$ cat config.mk
export PLATFORM = ihp-sg13g2
export DESIGN_NAME = fifo_sync_param_flat
export DESIGN_NICKNAME = d
export VERILOG_FILES = /design/src/rtl/fifo_sync_param_if.sv /design/src/rtl/fifo_sync_param.sv /design/src/flat_wrapper.sv
export SDC_FILE = /design/constraint.sdc
export NUM_CORES = 1
export LEC_CHECK = 0
export BUFFER_PORTS_ARGS = -buffer_cell sg13g2_buf_2
export CORE_ASPECT_RATIO = 1.4
export CORE_UTILIZATION = 60
export DETAILED_ROUTE_END_ITERATION = 7
export PLACE_DENSITY = 0.89
export SKIP_LAST_GASP = 1
export SLEW_MARGIN = 20
export SYNTH_ARGS = -nofsm -noshare
export SYNTH_HDL_FRONTEND = slang
export SYNTH_SLANG_ARGS = --single-unit
export TNS_END_PERCENT = 10
$ cat constraint.sdc
create_clock -name clk -period 2.05 [get_ports clk]
set_input_delay 0.1025 -clock clk [delete_from_list [all_inputs] [get_ports clk]]
set_output_delay 0.1025 -clock clk [all_outputs]
set_load 0.01 [all_outputs]
$ cat src/rtl/fifo_sync_param_if.sv
// fifo_sync_param_if: streaming and status bundle for fifo_sync_param.
// The master side is the producer/consumer pair, the slave side is the FIFO.
interface fifo_sync_param_if #(
  parameter int BITS  = 8,
  parameter int DEPTH = 16
);
  localparam int CW = $clog2(DEPTH + 1);

  logic            flush;
  logic            clear_err;
  logic            shift_in;
  logic [BITS-1:0] data_in;
  logic            shift_out;
  logic [BITS-1:0] data_out;
  logic            fifo_not_empty;
  logic            fifo_full;
  logic            almost_full;
  logic            almost_empty;
  logic [CW-1:0]   words;
  logic            overflow;
  logic            underflow;

  modport master (
    output flush, clear_err, shift_in, data_in, shift_out,
    input  data_out, fifo_not_empty, fifo_full, almost_full, almost_empty,
           words, overflow, underflow
  );

  modport slave (
    input  flush, clear_err, shift_in, data_in, shift_out,
    output data_out, fifo_not_empty, fifo_full, almost_full, almost_empty,
           words, overflow, underflow
  );
endinterface

$ cat src/rtl/fifo_sync_param.sv
// fifo_sync_param: single-clock FIFO of DEPTH words of BITS bits with an
// optional zero-latency look-ahead path, exact fill count, threshold flags,
// synchronous flush and sticky overflow/underflow flags.
module fifo_sync_param #(
  parameter int BITS         = 8,
  parameter int DEPTH        = 16,
  parameter int ZERO_LATENCY = 1,
  parameter int ALMOST_FULL  = DEPTH - 2,
  parameter int ALMOST_EMPTY = 1
) (
  input  logic              clk,
  input  logic              reset_n,
  fifo_sync_param_if.slave  bus
);
  localparam int AW = $clog2(DEPTH);
  localparam int CW = $clog2(DEPTH + 1);
  localparam logic [CW-1:0] FULL_COUNT = CW'(DEPTH);
  localparam logic [CW-1:0] AF_COUNT   = CW'(ALMOST_FULL);
  localparam logic [CW-1:0] AE_COUNT   = CW'(ALMOST_EMPTY);

  logic [BITS-1:0] mem [DEPTH];
  logic [AW-1:0]   rd_ptr;
  logic [AW-1:0]   wr_ptr;
  logic [CW-1:0]   count;
  logic            overflow_r;
  logic            underflow_r;

  logic empty_r;
  logic full_r;
  logic pass_mode;
  logic not_empty;
  logic rd_ok;
  logic wr_ok;
  logic pass_thru;
  logic do_wr;
  logic do_rd;
  logic ovf_evt;
  logic unf_evt;

  // While empty in zero-latency mode the input word is presented directly;
  // a same-cycle read then consumes it without touching storage.
  assign empty_r   = (count == '0);
  assign full_r    = (count == FULL_COUNT);
  assign pass_mode = (ZERO_LATENCY != 0) && empty_r;
  assign not_empty = pass_mode ? bus.shift_in : !empty_r;

  assign rd_ok     = bus.shift_out && not_empty;
  assign wr_ok     = bus.shift_in && (!full_r || bus.shift_out);
  assign pass_thru = pass_mode && bus.shift_in && bus.shift_out;
  assign do_wr     = wr_ok && !pass_thru && !bus.flush;
  assign do_rd     = rd_ok && !pass_thru && !bus.flush;

  // A flush cycle discards its inputs, so it can never raise an error.
  assign ovf_evt   = bus.shift_in && full_r && !bus.shift_out && !bus.flush;
  assign unf_evt   = bus.shift_out && !not_empty && !bus.flush;

  assign bus.data_out       = pass_mode ? bus.data_in : mem[rd_ptr];
  assign bus.fifo_not_empty = not_empty;
  assign bus.fifo_full      = full_r;
  assign bus.almost_full    = (count >= AF_COUNT);
  assign bus.almost_empty   = (count <= AE_COUNT);
  assign bus.words          = count;
  assign bus.overflow       = overflow_r;
  assign bus.underflow      = underflow_r;

  // Storage write port; contents are deliberately left unreset.
  always_ff @(posedge clk) begin
    if (do_wr) begin
      mem[wr_ptr] <= bus.data_in;
    end
  end

  // Pointers and fill count advance on accepted transfers; flush rewinds them.
  always_ff @(posedge clk or negedge reset_n) begin
    if (!reset_n) begin
      rd_ptr <= '0;
      wr_ptr <= '0;
      count  <= '0;
    end else if (bus.flush) begin
      rd_ptr <= '0;
      wr_ptr <= '0;
      count  <= '0;
    end else begin
      if (do_wr) begin
        wr_ptr <= wr_ptr + AW'(1);
      end
      if (do_rd) begin
        rd_ptr <= rd_ptr + AW'(1);
      end
      if (do_wr && !do_rd) begin
        count <= count + CW'(1);
      end else if (do_rd && !do_wr) begin
        count <= count - CW'(1);
      end
    end
  end

  // Sticky error flags: a new error in the same cycle as clear_err wins.
  always_ff @(posedge clk or negedge reset_n) begin
    if (!reset_n) begin
      overflow_r  <= 1'b0;
      underflow_r <= 1'b0;
    end else begin
      overflow_r  <= ovf_evt || (overflow_r && !bus.clear_err);
      underflow_r <= unf_evt || (underflow_r && !bus.clear_err);
    end
  end
endmodule

$ cat src/flat_wrapper.sv
// flat-port wrapper written by rule: the top's interface ports become plain ports
module fifo_sync_param_flat 
#(
  parameter int BITS         = 8,
  parameter int DEPTH        = 16,
  parameter int ZERO_LATENCY = 1,
  parameter int ALMOST_FULL  = DEPTH - 2,
  parameter int ALMOST_EMPTY = 1
)
  (clk, reset_n, bus_flush, bus_clear_err, bus_shift_in, bus_data_in, bus_shift_out, bus_data_out, bus_fifo_not_empty, bus_fifo_full, bus_almost_full, bus_almost_empty, bus_words, bus_overflow, bus_underflow);
  fifo_sync_param_if #(.BITS(BITS), .DEPTH(DEPTH)) bus_i ();
  input  logic clk;
  input  logic reset_n;
  input wire logic [$bits(bus_i.flush)-1:0] bus_flush;
  input wire logic [$bits(bus_i.clear_err)-1:0] bus_clear_err;
  input wire logic [$bits(bus_i.shift_in)-1:0] bus_shift_in;
  input wire logic [$bits(bus_i.data_in)-1:0] bus_data_in;
  input wire logic [$bits(bus_i.shift_out)-1:0] bus_shift_out;
  output wire logic [$bits(bus_i.data_out)-1:0] bus_data_out;
  output wire logic [$bits(bus_i.fifo_not_empty)-1:0] bus_fifo_not_empty;
  output wire logic [$bits(bus_i.fifo_full)-1:0] bus_fifo_full;
  output wire logic [$bits(bus_i.almost_full)-1:0] bus_almost_full;
  output wire logic [$bits(bus_i.almost_empty)-1:0] bus_almost_empty;
  output wire logic [$bits(bus_i.words)-1:0] bus_words;
  output wire logic [$bits(bus_i.overflow)-1:0] bus_overflow;
  output wire logic [$bits(bus_i.underflow)-1:0] bus_underflow;
  assign bus_i.flush = bus_flush;
  assign bus_i.clear_err = bus_clear_err;
  assign bus_i.shift_in = bus_shift_in;
  assign bus_i.data_in = bus_data_in;
  assign bus_i.shift_out = bus_shift_out;
  assign bus_data_out = bus_i.data_out;
  assign bus_fifo_not_empty = bus_i.fifo_not_empty;
  assign bus_fifo_full = bus_i.fifo_full;
  assign bus_almost_full = bus_i.almost_full;
  assign bus_almost_empty = bus_i.almost_empty;
  assign bus_words = bus_i.words;
  assign bus_overflow = bus_i.overflow;
  assign bus_underflow = bus_i.underflow;
  fifo_sync_param #(.BITS(BITS), .DEPTH(DEPTH), .ZERO_LATENCY(ZERO_LATENCY), .ALMOST_FULL(ALMOST_FULL), .ALMOST_EMPTY(ALMOST_EMPTY)) u_core (.clk(clk), .reset_n(reset_n), .bus(bus_i));
endmodule
==> results of run 1 <==
==> worst reg2reg max path, stage delays in order (launching register included) <==
cell and delay, ns:
dfrbpq_1 0.25, xnor2_1 0.15, nand2b_2 0.14, nand4_1 0.27, nor2b_1 0.16, buf_1 0.29
mux2_1 0.23
==> state kept, by name, summed over array words and instances, names as in the netlist <==
| signal | count |
|---|---|
| u_core.wr_ptr | 4 |
| u_core.mem | 128 |
| u_core.rd_ptr | 4 |
| u_core.bus.overflow | 1 |
| u_core.bus.words | 5 |
| u_core.bus.underflow | 1 |
==> Yosys cell counts <==
cell type and n:
buf_2 6, inv_1 2, nand3_1 4, nand2b_2 1, dlygate4sd2_1 8, nand3b_1 2, or2_1 5, a221oi_1 2
and2_1 3, buf_1 8, nand2_1 12, nand2_2 1, buf_8 11, and2_2 1, a21oi_1 18, buf_4 22
nor3_1 4, nor2b_2 1, nor2b_1 18, nand2b_1 10, buf_16 1, and4_2 1, nor2_1 25, mux4_1 32
xor2_1 7, nand4_1 4, nor4_2 3, nor4_1 1, dfrbpq_1 143, tiehi 1, o21ai_1 5, a21o_1 2
xnor2_1 5, mux2_1 145
==> cells by family (layout without fill, tap and decap cells) <==
group	after synthesis	after routing	synth area share, %
flip-flops	143	143	53.7
AND/OR/NAND/NOR	96	96	6.73
buffers and inverters	58	163	6.62
AO/OA/AOI/OAI	27	27	2.02
multiplexers	177	177	29.5
other	1	128	0.0556
XOR/XNOR	12	12	1.34
==> repair_timing <==
action	CTS	global route
gates resized for setup	0	1
hold buffers	11	0
endpoints found under the hold margin	41	0
endpoints found under the setup margin	0	1
==> worst paths after layout <==
| check | start | endpoint | slack (ns) |
|---|---|---|---|
| setup / recovery | u_core.rd_ptr[0] | bus_data_out[5] | 0.12 |
| hold / removal | bus_flush | u_core.bus.words[1] | 0.06 |
| setup reg to reg | u_core.bus.words[4] | u_core.mem[7][5] | 0.44 |
| hold reg to reg | u_core.bus.underflow | u_core.bus.underflow | 0.29 |
| max in group asynchronous | reset_n | u_core.rd_ptr[1] | 1.36 |
| min in group asynchronous | reset_n | u_core.bus.words[4] | 0.36 |
==> metrics by stage <==
stage	instance area, um2	util [%]
floorplan	14000	-
global placement	13800	65.3
detailed placement	13800	65.3
CTS	15600	73.6
global route	15600	73.6
finish	15600	73.6
==> per-layer routing <==
metal / global-route usage (%) / wire [um]
Metal5: 0 / 43
Metal4: 0.375 / 769
Metal3: 12.2 / 8200
Metal2: 24.9 / 12800
==> power by group <==
part / internal, mW / switching (mW)
logic: 0.726 / 0.496
registers: 4.24 / 0.153
clock network: 2.33 / 1.02
==> area by class of cell <==
type	instances	area, um2
Inverter	2	10.9
Sequential cell	143	7010
Clock buffer	49	1500
Timing Repair Buffer	97	875
Fill cell	798	5570
Multi-Input combinational cell	312	5170
Tie cell	128	929
Clock inverter	15	81.6
==> metrics.cfg, run 1 <==
[run_status]
status=complete, but fails checks
failed_checks=fanout limit

[synthesis]
syn-mean-instance-area_um2=25.4
postSynthCellCount=514
syn-cell-area_um2=13000
ys_ff_latch=143
netlist.top_cell.by_area=dfrbpq_1
yosysWarnings=1
synth.distinct_cells=34
synth_top_cell_area_share_pct=53.7
synthTopCellsByArea=dfrbpq_1, mux2_1, mux4_1
yosysSeqAreaShare_pct=53.7

[setup_path]
path_class=flop to output port
slowest_delay_ns=0.35
crit_path_top_delay_cell=dfrbpq_1
reg2reg_depth=6
crit_family=multiplexers
worstSetupPathDepth=7
end_kind=output port
path_cells=buf_1 -> mux4_1 -> nor2b_1 -> a21oi_1 -> a21oi_1 -> mux2_1 -> buf_2
worstPathRequired_ns=1.95
path_max_fanout=8
cp-start-kind=flop
path_buf_inv=2
cpMostUsedCell=a21oi_1
worstPathArrival_ns=1.83

[job]
max_cap_viol_count=0

[clock_network]
clock_latency_ns=0.37
h-tree-depth=5
postCtsSetupBuffers=0
cts.path.max_buffers=3
cts_made_buffers=49
clock_sinks=143
cts-root-buf=buf_8
clk_pin_slew_ns=0.03
cts_tree=done

[layout]
area_delta_synth_final_pct=19.4
layout_common_cells=mux2_1, dfrbpq_1, tiehi, buf_1, buf_2
fin_cells=746
drive_gt1_share_pct=12.6
antennaDiodeCount=0
final_nets=747
layout_commonest_cell=mux2_1

[floorplan]
core_area_um2=21100
die-height_um=209
row_count=45
start_util_pct=61.7
die-area_um2=33400
pin_count=33
die_w_um=160
tap_cells=0

[route]
wirelength_um=21800
viasPerCell=6.17
vias=4604
drtIter0Drc=278
first_pass_iters=4
route.detailed.drc=0
wl_per_cell_um=29.2
final_antenna_net_count=0

[sta]
setup_slack_ns=0.117
slew_violations=0
slew_headroom_pct=83.4
setup-violations-final=0
grt_setup_unrepaired=no
fin_crit_ns=1.93
fin_tns_setup_ns=0
finalHoldViolations=0
max_freq_mhz=517
hold_ws_ns=0.0575
worst_pin_slew_ns=0.416
drv_fanout=1
clock_skew_ns=0.00928
fin_crit_sh_pct=94.3

[place]
dp_hpwl_um=15000
place_inst=671
preCtsSetupSlack_ns=0.514
globalplace.congestion=0.460
port-buffer-count=32

[global_routing]
antenna_found_initial=0
grt-ovfl-total=0
grt_max_degree=17
grt_usage_pct=8.99
grt_pass1_wl_um=34800
grt_pass1_vias=4921

[worst_hold_path]
whs_path_depth=3
hp-class=primary input to flop

[pwr]
ir_drop_v=0.00627
power_mw=8.96
power_leakage_nw=476
power_density_nw_per_um2=576

(Power assumes the default switching activity.)
==> run 2, diff against run 1 <==
--- a/config.mk
+++ b/config.mk
@@ -9,6 +9,7 @@
 export CORE_ASPECT_RATIO = 1.4
 export CORE_UTILIZATION = 60
 export DETAILED_ROUTE_END_ITERATION = 7
+export HOLD_SLACK_MARGIN = 0.15
 export PLACE_DENSITY = 0.89
 export SKIP_LAST_GASP = 1
 export SLEW_MARGIN = 20
==> metrics.cfg, run 2 (synthesized netlist as in run 1, its figures left out) <==
[run_status]
status=complete, but fails checks
failed_checks=fanout limit

[layout]
regMostFlops=u_core.mem
fin_cells=749
layout_commonest_cell=mux2_1
antennaDiodeCount=0
largest_register_ffs=128
fillers=792
area_delta_synth_final_pct=19.8
layout_common_cells=mux2_1, dfrbpq_1, tiehi, buf_1, buf_2
fin_area_um2=15600
multi_input_area_um2=5170
final_nets=750
fin_util_pct=73.9
drive_gt1_share_pct=12.6
seqCellArea_um2=7010

[sta]
finalHoldViolations=0
fin_crit_ns=1.93
slew_violations=0
clock_skew_ns=0.00806
drv_fanout=1
setup-violations-final=0
fin_tns_setup_ns=0
max_freq_mhz=518
worst_pin_slew_ns=0.406
grt_setup_unrepaired=no
fin_crit_sh_pct=94.2
slew_headroom_pct=83.8

[clock_network]
clock_latency_ns=0.37
clk_pin_slew_ns=0.02
cts_made_buffers=49
cts.path.max_buffers=3
cts_tree=done
h-tree-depth=5
clock_sinks=143
cts-root-buf=buf_8

[global_routing]
grt_usage_pct=9.01
grt-ovfl-total=0
grt_pass1_vias=4937
grt_pass1_wl_um=34800
grt_max_degree=17
antenna_found_initial=0

[place]
dp_hpwl_um=15000
place_inst=671
port-buffer-count=32
globalplace.congestion=0.460
placed_area_um2=13800

[pwr]
power_density_nw_per_um2=574
ir_drop_v=0.00626
power_leakage_nw=475

[floorplan]
core_area_um2=21100
pin_count=33
die_w_um=160
row_count=45
start_util_pct=61.7
die-height_um=209
die-area_um2=33400
tap_cells=0

[route]
wirelength_um=21900
viasPerCell=6.13
vias=4595
route.detailed.drc=0
drtIter0Drc=340
wl_per_cell_um=29.2
first_pass_iters=4
final_antenna_net_count=0

[setup_path]
end_kind=output port
worstPathArrival_ns=1.83
path_cells=buf_1 -> mux4_1 -> nor2b_1 -> a21oi_1 -> a21oi_1 -> mux2_1 -> buf_2
cpMostUsedCell=a21oi_1
cp-start-kind=flop
worstPathRequired_ns=1.95
path_class=flop to output port
crit_path_top_delay_cell=dfrbpq_1
path_max_fanout=8
slowest_delay_ns=0.35

[worst_hold_path]
hp-class=primary input to flop

[job]
max_cap_viol_count=0

[run 2: cell count changes in the layout (fill, tap and decap cells not counted), sizes merged]
| cell | previous run | this run |
|---|---|---|
| dlygate4sd3 | 11 | 14 |
[run 2: layout make-up]
type	instances	share of cell area [%]
clock buffers	49	9.63
clock inverters	15	0.523
inverters	2	0.0697
multi-input cells	312	33.1
flip-flops and latches	143	44.9
tie cells	128	5.95
repair buffers	100	5.91
[run 2: path summary, 6_finish.rpt]
check                                     from  depth (start not counted)  slack, ns                  end
min in group asynchronous              reset_n                          2       0.36  u_core.bus.words[4]
max in group asynchronous              reset_n                          3       1.37     u_core.rd_ptr[1]
hold / removal                   bus_clear_err                          4       0.31  u_core.bus.overflow
setup / recovery              u_core.rd_ptr[0]                          7       0.12      bus_data_out[5]
setup reg to reg           u_core.bus.words[4]                          6       0.45     u_core.mem[7][5]
hold reg to reg               u_core.mem[6][6]                          1       0.32     u_core.mem[6][6]
[run 2: stage by stage]
stage	setup WS [ns]	hold slack (ns)	total power [mW]
global route	0.0351	0.299	9.23
finish	0.120	0.305	8.97
floorplan	0.822	0.200	5.34
detailed placement	0.514	0.288	5.60
global placement	0.515	0.278	5.55
CTS	0.100	0.297	8.97
[run 2: timing repair]
item	CTS	global route
setup buffers	0	0
hold buffers	14	0
endpoints found under the setup margin	0	1
resized for setup	0	1
endpoints found under the hold margin	99	0
[run 2: where the power goes]
group / switching [mW] / internal (mW)
combinational: 0.498 / 0.731
sequential: 0.153 / 4.24
clock: 1.02 / 2.33
total: 1.67 / 7.30
[run 2: critical path, delay by kind of cell, from the launching register on]
kind,cells,cell delay (ns)
multiplexers,2,0.44
AO/OA/AOI/OAI,2,0.21
AND/OR/NAND/NOR,1,0.08
buffers and inverters,2,0.39
flip-flops,1,0.35
[run 2: per-layer routing]
metal / routed length, um / vias to the layer above / track usage (%)
Metal5: 0 / - / 0
Metal4: 806 / 0 / 0.375
Metal3: 8250 / 117 / 12.2
Metal2: 12800 / 2163 / 25.0
Metal1: - / 2315 / -
==> run 3, diff against run 2 <==
--- a/config.mk
+++ b/config.mk
@@ -8,6 +8,7 @@
 export BUFFER_PORTS_ARGS = -buffer_cell sg13g2_buf_2
 export CORE_ASPECT_RATIO = 1.4
 export CORE_UTILIZATION = 60
+export CTS_BUF_LIST = sg13g2_buf_16
 export DETAILED_ROUTE_END_ITERATION = 7
 export HOLD_SLACK_MARGIN = 0.15
 export PLACE_DENSITY = 0.89
==> metrics.cfg, run 3 (synthesized netlist as in run 1, its figures left out) <==
[setup_path]
crit_path_top_delay_cell=dfrbpq_1
slowest_delay_ns=0.34
end_kind=output port
cpMostUsedCell=a21oi_1
worstPathArrival_ns=1.78
path_max_fanout=8
cp-start-kind=flop
path_cells=buf_1 -> mux4_1 -> nor2b_1 -> a21oi_1 -> a21oi_1 -> mux2_1 -> buf_2
worstPathRequired_ns=1.95
path_class=flop to output port

[global_routing]
grt_usage_pct=9.88
grt_pass1_wl_um=37800
grt_max_degree=17
grt_pass1_vias=5060
antenna_found_initial=0
grt-ovfl-total=0

[place]
place_inst=671
globalplace.congestion=0.460
placed_area_um2=13800
dp_hpwl_um=15000
port-buffer-count=32

[floorplan]
die-height_um=209
start_util_pct=61.7
die_w_um=160
die-area_um2=33400
pin_count=33
tap_cells=0
core_area_um2=21100
row_count=45

[clock_network]
ctsResizeCount=0
clk_pin_slew_ns=0.02
cts_made_buffers=49
cts_tree=done
h-tree-depth=5
cts-root-buf=buf_16
cts.path.max_buffers=3
clock_latency_ns=0.29
clock_sinks=143

[route]
viasPerCell=6.47
wirelength_um=24000
first_pass_iters=4
final_antenna_net_count=0
route.detailed.drc=0
vias=4836
wl_per_cell_um=32.1
drtIter0Drc=275

[job]
max_cap_viol_count=0

[layout]
layout_common_cells=mux2_1, dfrbpq_1, tiehi, buf_1, buf_16
fin_area_um2=16300
fin_cells=748
multi_input_area_um2=5170
largest_register_ffs=128
area_delta_synth_final_pct=25.2
antennaDiodeCount=0
fillers=698
layout_commonest_cell=mux2_1
drive_gt1_share_pct=12.4
final_nets=749
regMostFlops=u_core.mem
seqCellArea_um2=7010

[pwr]
ir_drop_v=0.0101
power_leakage_nw=463
power_density_nw_per_um2=635
power_mw=10.4

[sta]
setup-violations-final=0
worst_pin_slew_ns=0.427
fin_crit_sh_pct=91.8
finalHoldViolations=0
slew_violations=0
grt_setup_unrepaired=no
fin_crit_ns=1.88
drv_fanout=1
clock_skew_ns=0.0112
max_freq_mhz=531
slew_headroom_pct=83.0
fin_tns_setup_ns=0

[run_status]
failed_checks=fanout limit
status=complete, but fails checks

[worst_hold_path]
hp-class=flop to flop

run 3: changes by cell type in the layout (fill, tap and decap cells not counted):
| cell | delta |
|---|---|
| dfrbpq_1 | +1 |
| dfrbpq_2 | -1 |
| dlygate4sd3_1 | -1 |
| buf_8 | -33 |
| buf_16 | +33 |
run 3: power by group:
part / switching [mW] / internal (mW) / total, mW
Sequential: 0.161 / 4.24 / 4.40
Clock: 1.23 / 3.48 / 4.71
Combinational: 0.521 / 0.728 / 1.25
Total: 1.91 / 8.45 / 10.4
run 3: final timing paths:
kind | startpoint | to | slack (ns) | cells past startpoint
setup reg to reg | u_core.bus.words[4] | u_core.mem[7][0] | 0.43 | 6
min in group asynchronous | reset_n | u_core.bus.words[4] | 0.45 | 2
setup / recovery | u_core.rd_ptr[0] | bus_data_out[5] | 0.17 | 7
max in group asynchronous | reset_n | u_core.rd_ptr[0] | 1.26 | 3
hold reg to reg | u_core.bus.underflow | u_core.bus.underflow | 0.29 | 2
hold / removal | u_core.bus.underflow | u_core.bus.underflow | 0.29 | 2
run 3: repair_timing:
item	CTS	global route
setup endpoints to repair	0	0
endpoints found under the hold margin	49	0
hold buffers	13	0
setup buffers	0	0
run 3: final cells by class:
class,instances,share of cell area (%)
Clock buffer,49,13.6
Clock inverter,15,0.500
Inverter,2,0.0667
Multi-Input combinational cell,312,31.6
Sequential cell,143,42.9
Tie cell,128,5.69
Timing Repair Buffer,99,5.56
run 3: worst max-delay path, delay by kind of cell (launching register included):
| family | cells | cell delay [ns] |
|---|---|---|
| buffers and inverters | 2 | 0.41 |
| AND/OR/NAND/NOR | 1 | 0.08 |
| multiplexers | 2 | 0.45 |
| AO/OA/AOI/OAI | 2 | 0.19 |
| flip-flops | 1 | 0.34 |
run 3: per-stage QoR:
stage	hold WS, ns	utilization, %	worst slack (ns)
2_1_floorplan	0.200	-	0.822
3_3_place_gp	0.278	65.3	0.515
3_5_place_dp	0.288	65.3	0.514
4_1_cts	0.295	77.2	0.192
5_1_grt	0.303	77.2	0.0699
6_report	0.288	77.2	0.168
run 3: metal layers:
metal   global-route usage [%]  vias up  wire length (um)
Metal1                       -     2319                 -
Metal2                    27.9     2320             14100
Metal3                    12.8      195              8670
Metal4                   0.804        2              1280
Metal5                       0        -                 0
